===== config.mk =====
export PLATFORM = ihp-sg13g2
export DESIGN_NAME = gray_frame_writer
export DESIGN_NICKNAME = d
export VERILOG_FILES = /design/src/rtl/gray_frame_writer_pkg.sv /design/src/rtl/gray_fifo.sv /design/src/rtl/gray_frame_writer.sv
export SDC_FILE = /design/constraint.sdc
export NUM_CORES = 1
export LEC_CHECK = 0
export BUFFER_PORTS_ARGS = -buffer_cell sg13g2_buf_2
export CAP_MARGIN = 20
export CORE_UTILIZATION = 35
export DETAILED_ROUTE_END_ITERATION = 6
export SLEW_MARGIN = 10
export SYNTH_ARGS = -nofsm -noshare
export SYNTH_HDL_FRONTEND = slang
export SYNTH_SLANG_ARGS = --single-unit

===== constraint.sdc =====
create_clock -name clk -period 1.6 [get_ports clk]
set_clock_uncertainty 0.2 [all_clocks]
set_input_delay 0.32 -clock clk [delete_from_list [all_inputs] [get_ports clk]]
set_output_delay 0.32 -clock clk [all_outputs]
set_load 0.005 [all_outputs]

===== src/rtl/gray_frame_writer_pkg.sv =====
`default_nettype none
// +----------------------------------------------------------------------+
// | gray_frame_writer_pkg: state encoding and pixel width shared by the  |
// | gray pixel path.                              Rev 1.0 initial release |
// +----------------------------------------------------------------------+
package gray_frame_writer_pkg;

  localparam int PIX_W = 8;

  typedef enum logic [1:0] {
    ST_IDLE  = 2'd0,
    ST_WRITE = 2'd1,
    ST_DONE  = 2'd2
  } state_t;

endpackage
`default_nettype wire


===== src/rtl/gray_fifo.sv =====
`default_nettype none
// +----------------------------------------------------------------------+
// | gray_fifo: synchronous FIFO, read data registered on pop.            |
// |                                               Rev 1.0 initial release |
// +----------------------------------------------------------------------+
module gray_fifo #(
  parameter int DEPTH = 4,
  parameter int WIDTH = 8
) (
  input  logic             clk,
  input  logic             rst,
  input  logic             push,
  input  logic             pop,
  input  logic [WIDTH-1:0] din,
  output logic [WIDTH-1:0] dout,
  output logic             full,
  output logic             empty
);

  localparam int PTR_W = (DEPTH > 1) ? $clog2(DEPTH) : 1;
  localparam int CNT_W = PTR_W + 1;

  logic [WIDTH-1:0] mem_q [DEPTH];
  logic [PTR_W-1:0] wr_ptr_q, wr_ptr_d;
  logic [PTR_W-1:0] rd_ptr_q, rd_ptr_d;
  logic [CNT_W-1:0] count_q, count_d;
  logic [WIDTH-1:0] dout_q, dout_d;
  logic             do_push;
  logic             do_pop;

  assign full    = (count_q == CNT_W'(DEPTH));
  assign empty   = (count_q == '0);
  assign do_push = push && !full;
  assign do_pop  = pop && !empty;
  assign dout    = dout_q;

  always_comb begin
    wr_ptr_d = do_push ? wr_ptr_q + PTR_W'(1) : wr_ptr_q;
    rd_ptr_d = do_pop  ? rd_ptr_q + PTR_W'(1) : rd_ptr_q;
    dout_d   = do_pop  ? mem_q[rd_ptr_q] : dout_q;
    count_d  = count_q;
    case ({do_push, do_pop})
      2'b10:   count_d = count_q + CNT_W'(1);
      2'b01:   count_d = count_q - CNT_W'(1);
      default: count_d = count_q;
    endcase
  end

  always_ff @(posedge clk) begin
    if (rst) begin
      wr_ptr_q <= '0;
      rd_ptr_q <= '0;
      count_q  <= '0;
      dout_q   <= '0;
    end else begin
      wr_ptr_q <= wr_ptr_d;
      rd_ptr_q <= rd_ptr_d;
      count_q  <= count_d;
      dout_q   <= dout_d;
    end
  end

  // Storage needs no reset; pointers and count define what is valid.
  always_ff @(posedge clk) begin
    if (do_push) begin
      mem_q[wr_ptr_q] <= din;
    end
  end

endmodule
`default_nettype wire


===== src/rtl/gray_frame_writer.sv =====
`default_nettype none
// +----------------------------------------------------------------------+
// | gray_frame_writer: buffers a gray pixel stream and writes one frame  |
// | in raster order to a BRAM port. Optional: THRESHOLD_EN binarises.    |
// |                                               Rev 1.0 initial release |
// +----------------------------------------------------------------------+
module gray_frame_writer
  import gray_frame_writer_pkg::*;
#(
  parameter int IMG_W      = 64,
  parameter int IMG_H      = 64,
  parameter int ADDR_W     = 12,
  parameter int FIFO_DEPTH = 4,
  parameter int THRESH     = 128
) (
  input  logic              clk,
  input  logic              rst,
  input  logic              start,
  input  logic              pix_valid,
  input  logic [PIX_W-1:0]  pix_data,
  output logic              pix_ready,
  output logic              mem_we,
  output logic [ADDR_W-1:0] mem_addr,
  output logic [PIX_W-1:0]  mem_wdata,
  output logic              busy,
  output logic              frame_done
);

  localparam int TOTAL = IMG_W * IMG_H;
  localparam int CNT_W = $clog2(TOTAL + 1);

`ifdef THRESHOLD_EN
  localparam bit THR_ON = 1'b1;
`else
  localparam bit THR_ON = 1'b0;
`endif

  state_t            state_q, state_d;
  logic [CNT_W-1:0]  accept_cnt_q, accept_cnt_d;
  logic [CNT_W-1:0]  write_cnt_q, write_cnt_d;
  logic              mem_we_q, mem_we_d;
  logic [ADDR_W-1:0] mem_addr_q, mem_addr_d;

  logic              fifo_push;
  logic              fifo_pop;
  logic              fifo_full;
  logic              fifo_empty;
  logic [PIX_W-1:0]  fifo_din;
  logic [PIX_W-1:0]  fifo_dout;

  assign pix_ready  = (state_q == ST_WRITE) && !fifo_full &&
                      (accept_cnt_q < CNT_W'(TOTAL));
  assign fifo_push  = pix_valid && pix_ready;
  assign fifo_pop   = (state_q == ST_WRITE) && !fifo_empty;
  assign busy       = (state_q != ST_IDLE);
  assign frame_done = (state_q == ST_DONE);
  assign mem_we     = mem_we_q;
  assign mem_addr   = mem_addr_q;
  assign mem_wdata  = fifo_dout;

  // Binarising before the FIFO keeps the popped word directly usable as write data.
  always_comb begin
    fifo_din = pix_data;
    if (THR_ON) begin
      fifo_din = (32'(pix_data) >= THRESH) ? '1 : '0;
    end
  end

  always_comb begin
    state_d      = state_q;
    accept_cnt_d = accept_cnt_q;
    write_cnt_d  = write_cnt_q;
    mem_we_d     = 1'b0;
    mem_addr_d   = mem_addr_q;
    case (state_q)
      ST_IDLE: begin
        if (start) begin
          state_d      = ST_WRITE;
          accept_cnt_d = '0;
          write_cnt_d  = '0;
        end
      end
      ST_WRITE: begin
        if (fifo_push) begin
          accept_cnt_d = accept_cnt_q + CNT_W'(1);
        end
        if (fifo_pop) begin
          write_cnt_d = write_cnt_q + CNT_W'(1);
          mem_we_d    = 1'b1;
          mem_addr_d  = ADDR_W'(write_cnt_q);
        end
        if (write_cnt_q == CNT_W'(TOTAL)) begin
          state_d = ST_DONE;
        end
      end
      ST_DONE: state_d = ST_IDLE;
      default: state_d = ST_IDLE;
    endcase
  end

  always_ff @(posedge clk) begin
    if (rst) begin
      state_q      <= ST_IDLE;
      accept_cnt_q <= '0;
      write_cnt_q  <= '0;
      mem_we_q     <= 1'b0;
      mem_addr_q   <= '0;
    end else begin
      state_q      <= state_d;
      accept_cnt_q <= accept_cnt_d;
      write_cnt_q  <= write_cnt_d;
      mem_we_q     <= mem_we_d;
      mem_addr_q   <= mem_addr_d;
    end
  end

  gray_fifo #(
    .DEPTH (FIFO_DEPTH),
    .WIDTH (PIX_W)
  ) u_fifo (
    .clk   (clk),
    .rst   (rst),
    .push  (fifo_push),
    .pop   (fifo_pop),
    .din   (fifo_din),
    .dout  (fifo_dout),
    .full  (fifo_full),
    .empty (fifo_empty)
  );

endmodule
`default_nettype wire


==> impl_metrics.toml, run 1 <==
[cells_and_area]
seq_area_sq_um = 4310
layout_common_cells = "dfrbpq_1, tiehi, nand2_1"
final_area_sq_um = 9330
area_growth_pct = 25.1
fin_nets = 538
fillCellCount = 1245
diodes = 0
drive_above_1_share = 0.130
multi_input_area_sq_um = 2920

[timing]
tightest_slew_ps = 283
setup_viol = 0
rsz0062_at_grt = "no"
tns_ps = 0
slew_headroom = 0.887
finalCriticalPeriod_ps = 1510
hold_viol = 0
drv_fanout = 1
setup_slack_ps = 94.9
timing.final.crit_share = 0.941
finalMaxSlewViolations = 0
max_freq_ghz = 0.664

[pwr]
clockPowerShare = 0.382
internal_power_mw = 4.85
p_leak_nw = 770
power_frac_comb = 0.053
p_per_area_nw_per_um2 = 614
pwr-share-seq = 0.565
p_sw_uw = 876
vdd_drop_max_uv = 9300
netSwitchingFraction = 0.153

[grt]
grt_usage = 0.0527
grt_max_degree = 17
grt_pass1_vias = 3127
grt_pass1_wl_mm = 19.8
antenna_found_initial = 0
grt_overflow = 0

[min_path]
hold_path_class = "input port to flop"
min_to = "u_fifo.mem_q[1][3]"
min-delay-start = "pix_data[3]"
worstHoldPathCells = 2

[clock_tree]
htreeDepth = 4
path_clk_slew_ps = 30
clk_path_buf_depth = 2
clockRootBuffer = "buf_8"
cts_tree = "done"
cts.sinks = 88
clk_latency_ps = 290
cts_buffers = 17

[die]
die-area_sq_um = 32700
rows = 38
taps = 0
ioPinCount = 36
die_x_microns = 181
start_util = 0.357
die_height_microns = 181
core-area_sq_um = 20900

[drt]
routed_wl_mm = 12.2
via_per_inst = 5.51
first_pass_iters = 4
drt-initial-drc-count = 123
wl_per_cell_microns = 22.9
num_vias = 2929
route.detailed.drc = 0
postRouteAntennaNets = 0

[yosys]
synthesis.area_sq_um = 7460
postSynthCellCount = 371
ys.flop_type = "dfrbpq_1"
ys_warn_count = 1
synth_area_per_cell_sq_um = 20.1
seq_area_frac_synth = 0.578
ys_types = 35
ys_ff_latch = 88

[setup_path]
cp-end-kind = "output port"
rrSetupSlack_ps = 130
slowest_stage = "dfrbpq_1"
worstReg2RegStart = "state_q[0]"
cp_data_arrival_time_ps = 990
reg2reg_to = "u_fifo.mem_q[1][2]"
worst_r2r_path_depth = 6
critPathLaunchType = "flop"
worst_path_largest_cell_delay_ps = 200
crit_type = "flop to output port"
worstPathCellList = "nor2_1 > and2_1 > nor3_2 > buf_2"
worstPathRequired_ps = 1080
crit_fanout = 5

[placement]
hpwl_mm = 9.08
placed_cell_area_sq_um = 8460
place.gp.congestion = 0.459
numPortBuffers = 35
place_ws_ps = 62.6

[flow_run]
drv_cap = 0

[status]
violations = "max-fanout violations"
status = "complete, but fails checks"
how the worst max path moves through the flow:
stage                            startpoint                 end  slack (ps)  cells after the start
after CTS                 u_fifo.count_q[0]           pix_ready          60                      4
final                     u_fifo.count_q[0]           pix_ready          90                      4
after floorplan                   pix_valid  u_fifo.mem_q[0][0]         270                      5
after global routing      u_fifo.count_q[0]           pix_ready           9                      4
after global placement                start      write_cnt_q[5]          90                      8
after detailed placement              start      write_cnt_q[5]          60                      8
kinds of logic after synthesis:
kind of cell    Yosys count  synth area share
mux                      42             0.124
other cells               1          0.000973
buf+inv                  29            0.0294
flops                    88             0.578
simple gates            142             0.170
xor+xnor                 15            0.0292
compound gates           54            0.0681
repair_timing:
action                                 in CTS  in global routing
setup endpoints to repair                   0                  5
setup buffers                               0                  6
resized for setup                           0                  1
endpoints found under the hold margin       2                  0
hold buffers                                1                  0
critical path, delay by kind of cell, from the launching register on:
kind / cells / cell delay [ps]
buffers and inverters: 1 / 80
DFF: 1 / 200
and+or+nand+nor: 3 / 410
power groups by stage:
stage / sequential, mW / clock, mW / combinational, mW
6_report: 3.23 / 2.19 / 0.306
5_1_grt: 3.24 / 2.31 / 0.342
4_1_cts: 3.23 / 2.24 / 0.299
3_5_place_dp: 3.26 / 0 / 0.294
3_3_place_gp: 3.26 / 0 / 0.288
2_1_floorplan: 3.24 / 0 / 0.226
sequential cells by signal, summed over array words and instances (netlist names):
signal	flops
u_fifo.rd_ptr_q	2
mem_we	1
u_fifo.mem_q	32
write_cnt_q	13
u_fifo.wr_ptr_q	2
state_q	2
accept_cnt_q	13
mem_addr	12
u_fifo.dout	8
u_fifo.count_q	3
layout make-up:
type                            instances  area share
Sequential cell                        88       0.462
Multi-Input combinational cell        253       0.314
Clock buffer                           17      0.0804
Tie cell                               88      0.0685
Timing Repair Buffer                   69      0.0654
Inverter                                9     0.00525
Clock inverter                          8     0.00467
metal layers:
metal   global-route usage  vias to the layer above  wire length, microns
Metal2               0.139                     1311                  7140
Metal3              0.0789                       20                  4990
Metal4                   0                        0                    48
Metal5                   0                        -                     0
Metal1                   -                     1598                     -
Yosys cell counts, types with 8 or more instances:
cell | number | area share
dfrbpq_1 | 88 | 0.58
nand2_1 | 52 | 0.051
a21oi_1 | 35 | 0.043
mux2_1 | 33 | 0.080
nor2_1 | 24 | 0.023
buf_1 | 15 | 0.015
o21ai_1 | 14 | 0.017
nand3_1 | 12 | 0.015
nand4_1 | 10 | 0.015
xor2_1 | 10 | 0.019
inv_1 | 9 | 0.0066
mux4_1 | 8 | 0.041
per-stage QoR:
step / utilization / hold WS (ps) / power (mW) / instances
final: 0.446 / 41.0 / 5.73 / 532
after global routing: 0.446 / 29.9 / 5.90 / 532
after CTS: 0.444 / 27.4 / 5.77 / 526
after detailed placement: 0.405 / 91.9 / 3.55 / 500
after global placement: 0.405 / 86.6 / 3.54 / 500
after floorplan: - / 79.9 / 3.46 / 458
Note: power is estimated with default switching activity, not from simulation.
==> run 2, diff against run 1 <==
CTS_BUF_LIST = sg13g2_buf_16   (was default)
==> run 2 against run 1 <==
The run still ends with max-fanout violations unresolved. Wire length decreased by 0.54%. Largest power group unchanged. Cell area decreased by 0.18%. Utilization decreased by 0.078 points. Hold slack gained 44 ps. Maximum frequency rose by 1.5%. Critical path type is now flop to flop. Cell count down 0.56%.
==> impl_metrics.toml, run 2 (same netlist as run 1, synthesis figures left out) <==
[status]
status = "complete, but fails checks"
violations = "max-fanout violations"

[drt]
routed_wl_mm = 12.1
via_per_inst = 5.50
wl_per_cell_microns = 22.9
metal4_length_microns = 102
first_pass_iters = 4
postRouteAntennaNets = 0
route.detailed.drc = 0
metal2_length_mm = 7.05
drt-initial-drc-count = 111
num_vias = 2909
wl_metal3_mm = 4.96

[cells_and_area]
final_area_sq_um = 9310
final_util = 0.446
biggestRegsByFlops = "u_fifo.mem_q: 32 flops, accept_cnt_q: 13 flops, write_cnt_q: 13 flops"
diodes = 0
seq_area_sq_um = 4310
drive_above_1_share = 0.129
fillCellCount = 1242
area_growth_pct = 24.9
largest_register_ffs = 32
regMostFlops = "u_fifo.mem_q"
layout_common_cells = "dfrbpq_1, tiehi, nand2_1"
multi_input_area_sq_um = 2920
fin_nets = 535

[setup_path]
slowest_stage = "dfrbpq_1"
cp-end-kind = "flop"
path_buf_inv = 1
crit_family = "simple AND/OR/NAND/NOR gates"
cp_data_arrival_time_ps = 1380
worst_path_largest_cell_delay_ps = 250
crit_type = "flop to flop"
cpMostUsedCell = "nand3b_1"
critPathLaunchType = "flop"
crit_fanout = 8
worstPathRequired_ps = 1490
worstPathCellList = "nor2b_2 > nand3b_1 > nor2_2 > nand3b_1 > buf_2 > mux2_1"

[placement]
hpwl_mm = 9.08
numPortBuffers = 35
placed_cell_area_sq_um = 8460
place_ws_ps = 62.6
place.gp.congestion = 0.459

[grt]
grt_pass1_wl_mm = 19.8
grt_max_degree = 17
grt_overflow = 0
grt_usage = 0.0525
grt_pass1_vias = 3115
antenna_found_initial = 0

[clock_tree]
clk_path_buf_depth = 2
clockRootBuffer = "buf_16"
path_clk_slew_ps = 20
cts_buffers = 17
clk_latency_ps = 210
cts_tree = "done"
htreeDepth = 4
cts_hold_buf = 0
cts.sinks = 88
cts_resized = 0

[timing]
setup_slack_ps = 117
tns_ps = 0
max_freq_ghz = 0.674
rsz0062_at_grt = "no"
finalCriticalPeriod_ps = 1480
timing.final.crit_share = 0.927
setup_viol = 0
tightest_slew_ps = 283
slew_headroom = 0.887
drv_fanout = 1
finalMaxSlewViolations = 0
hold_viol = 0

[die]
die_height_microns = 181
rows = 38
die_x_microns = 181
core-area_sq_um = 20900
start_util = 0.357
ioPinCount = 36
die-area_sq_um = 32700
taps = 0

[pwr]
p_leak_nw = 772
vdd_drop_max_uv = 11000
power.total_mw = 5.76
p_per_area_nw_per_um2 = 619

[flow_run]
drv_cap = 0

[min_path]
hold_path_class = "input port to flop"
## run 2: cell count changes in the layout (fill, tap and decap cells not counted), sizes merged
cell | before | now
dlygate4sd3 | 1 | 0
buf | 85 | 83
## run 2: path summary, 6_finish.rpt
kind / start / end / slack [ps] / cells past startpoint
max reg2reg: state_q[0] / u_fifo.mem_q[1][2] / 120 / 6
max: state_q[0] / u_fifo.mem_q[1][2] / 120 / 6
min reg2reg: mem_addr[7] / mem_addr[7] / 90 / 2
min: rst / mem_addr[0] / 90 / 2
## run 2: what timing repair did
| item | CTS | global route |
|---|---|---|
| setup endpoints to repair | 0 | 3 |
| setup buffers | 0 | 4 |
| hold endpoints to repair | 0 | 0 |
## run 2: per-stage QoR
step                hold slack, ps  std cells
floorplan                     79.9        458
global placement              86.6        500
detailed placement            91.9        500
CTS                           77.5        525
global route                  77.9        529
finish                        85.2        529
## run 2: area by class of cell
type,count,area share
Clock buffer,17,0.0828
Sequential cell,88,0.463
Tie cell,88,0.0686
Timing Repair Buffer,66,0.0622
Clock inverter,8,0.00468
Multi-Input combinational cell,253,0.313
Inverter,9,0.00526
## run 2: power breakdown
part	switching [mW]	internal (mW)	total [mW]
Combinational	0.139	0.163	0.302
Clock	0.678	1.55	2.22
Sequential	0.0580	3.18	3.24
## run 2: per-layer routing
metal   share of wire  up-vias  track usage
Metal3           0.41       23       0.0784
Metal2           0.58     1294        0.139
Metal5              0        -            0
Metal1              -     1592            -
Metal4         0.0084        0            0
==> run 3, diff against run 2 <==
CORE_UTILIZATION = 55   (was 35)
PLACE_DENSITY = 0.77   (was default)
==> run 3 against run 2 <==
The flow still finishes with violations (max-fanout violations). Cell area up 0.16%. Critical path depth fell by 1. Clock power hardly changed. Register-to-register slack worse by 20 ps. Global-route usage rose by 2.0 points. Via count is 2.1% higher. First-iteration DRC count increased by 71%. Critical path type unchanged.
==> impl_metrics.toml, run 3 (same netlist as run 1, synthesis figures left out) <==
[status]
status = "complete, but fails checks"
violations = "max-fanout violations"

[setup_path]
path_buf_inv = 0
worstReg2RegStart = "state_q[0]"
critPathLaunchType = "flop"
worst_r2r_path_depth = 5
rrSetupSlack_ps = 100
path_depth = 5
cp_data_arrival_time_ps = 1390
crit_family = "simple AND/OR/NAND/NOR gates"
reg2reg_to = "accept_cnt_q[3]"
crit_fanout = 8
crit_type = "flop to flop"
worstPathRequired_ps = 1490
worst_path_largest_cell_delay_ps = 290
slowest_stage = "o21ai_1"
cp-end-kind = "flop"
worstPathCellList = "nor2b_2 > nand3b_1 > o21ai_1 > nand3_1 > mux2_1"

[die]
die_height_microns = 151
start_util = 0.566
rows = 30
die-area_sq_um = 22900
core-area_sq_um = 13200
ioPinCount = 36
taps = 0
die_x_microns = 151

[drt]
drt-initial-drc-count = 190
wl_per_cell_microns = 22.0
via_per_inst = 5.60
first_pass_iters = 4
postRouteAntennaNets = 0
num_vias = 2970
routed_wl_mm = 11.7
route.detailed.drc = 0

[pwr]
power.total_mw = 5.76
p_leak_nw = 306
p_per_area_nw_per_um2 = 617
vdd_drop_max_uv = 6700

[cells_and_area]
largest_register_ffs = 32
drive_above_1_share = 0.126
diodes = 0
layout_common_cells = "dfrbpq_1, tiehi, nand2_1"
final_cells = 530
fillCellCount = 557
area_growth_pct = 25.1
regMostFlops = "u_fifo.mem_q"
fin_nets = 536
biggestRegsByFlops = "u_fifo.mem_q: 32 flops, accept_cnt_q: 13 flops, write_cnt_q: 13 flops"

[grt]
busiest_layer = "Metal2"
grt_max_degree = 17
grt_pass1_vias = 3112
grtUsagemetal2 = 0.199
grt_usage = 0.0723
grt_overflow = 0
metal3_usage = 0.102
grt_pass1_wl_mm = 19.5
use_metal4 = 0
antenna_found_initial = 0

[placement]
numPortBuffers = 35
place_ws_ps = 25.5
hpwl_mm = 8.56
place.gp.congestion = 0.478
dp_cells = 503

[clock_tree]
htreeDepth = 4
path_clk_slew_ps = 20
clk_path_buf_depth = 2
cts_buffers = 17
cts.sinks = 88
cts_tree = "done"
clockRootBuffer = "buf_16"
cts_hold_buf = 0
clk_latency_ps = 220

[timing]
finalCriticalPeriod_ps = 1500
rsz0062_at_grt = "no"
setup_slack_ps = 95.5
setup_viol = 0
max_freq_ghz = 0.665
finalMaxSlewViolations = 0
tightest_slew_ps = 335
drv_fanout = 1
timing.final.crit_share = 0.940
tns_ps = 0
hold_viol = 0
slew_headroom = 0.866

[min_path]
worstHoldPathCells = 2
hold_path_class = "input port to flop"
min-delay-start = "rst"
min_to = "write_cnt_q[0]"

[flow_run]
drv_cap = 0
[run 3: worst max path at each step]
stage / endpoint / startpoint / slack (ps)
3_3_place_gp: write_cnt_q[9] / start / 60
6_report: accept_cnt_q[3] / state_q[0] / 100
5_1_grt: accept_cnt_q[3] / state_q[0] / 20
3_5_place_dp: write_cnt_q[7] / start / 30
2_1_floorplan: u_fifo.mem_q[0][0] / pix_valid / 270
4_1_cts: u_fifo.mem_q[1][0] / state_q[0] / 90
[run 3: report_power, final]
| part | switching [mW] | internal, mW |
|---|---|---|
| Sequential | 0.0537 | 3.18 |
| Combinational | 0.140 | 0.164 |
| Clock | 0.675 | 1.55 |
| Total | 0.868 | 4.89 |
[run 3: repair_timing]
action,CTS,global route
resized for setup,0,0
endpoints found under the hold margin,0,0
setup buffers,0,2
endpoints found under the setup margin,0,5
[run 3: layer usage]
| metal | wire length [microns] | up-vias |
|---|---|---|
| Metal1 | - | 1600 |
| Metal2 | 6690 | 1300 |
| Metal3 | 4760 | 61 |
| Metal4 | 197 | 9 |
| Metal5 | 20 | - |
[run 3: layout make-up]
type | count | area (sq um) | area share
multi-input combinational | 253 | 2920 | 0.313
clock inverter | 8 | 43.5 | 0.00467
sequential | 88 | 4310 | 0.462
tie | 88 | 639 | 0.0685
timing repair buffer | 67 | 593 | 0.0636
clock buffer | 17 | 771 | 0.0827
inverter | 9 | 49.0 | 0.00525
[run 3: per-stage QoR]
stage          hold slack, ps   util  instance area [sq um]
5_1_grt                  48.3  0.708                   9320
4_1_cts                  72.5  0.707                   9310
3_5_place_dp             90.2  0.645                   8500
3_3_place_gp             87.8  0.645                   8500
2_1_floorplan            79.9      -                   8090
6_report                 82.1  0.708                   9320
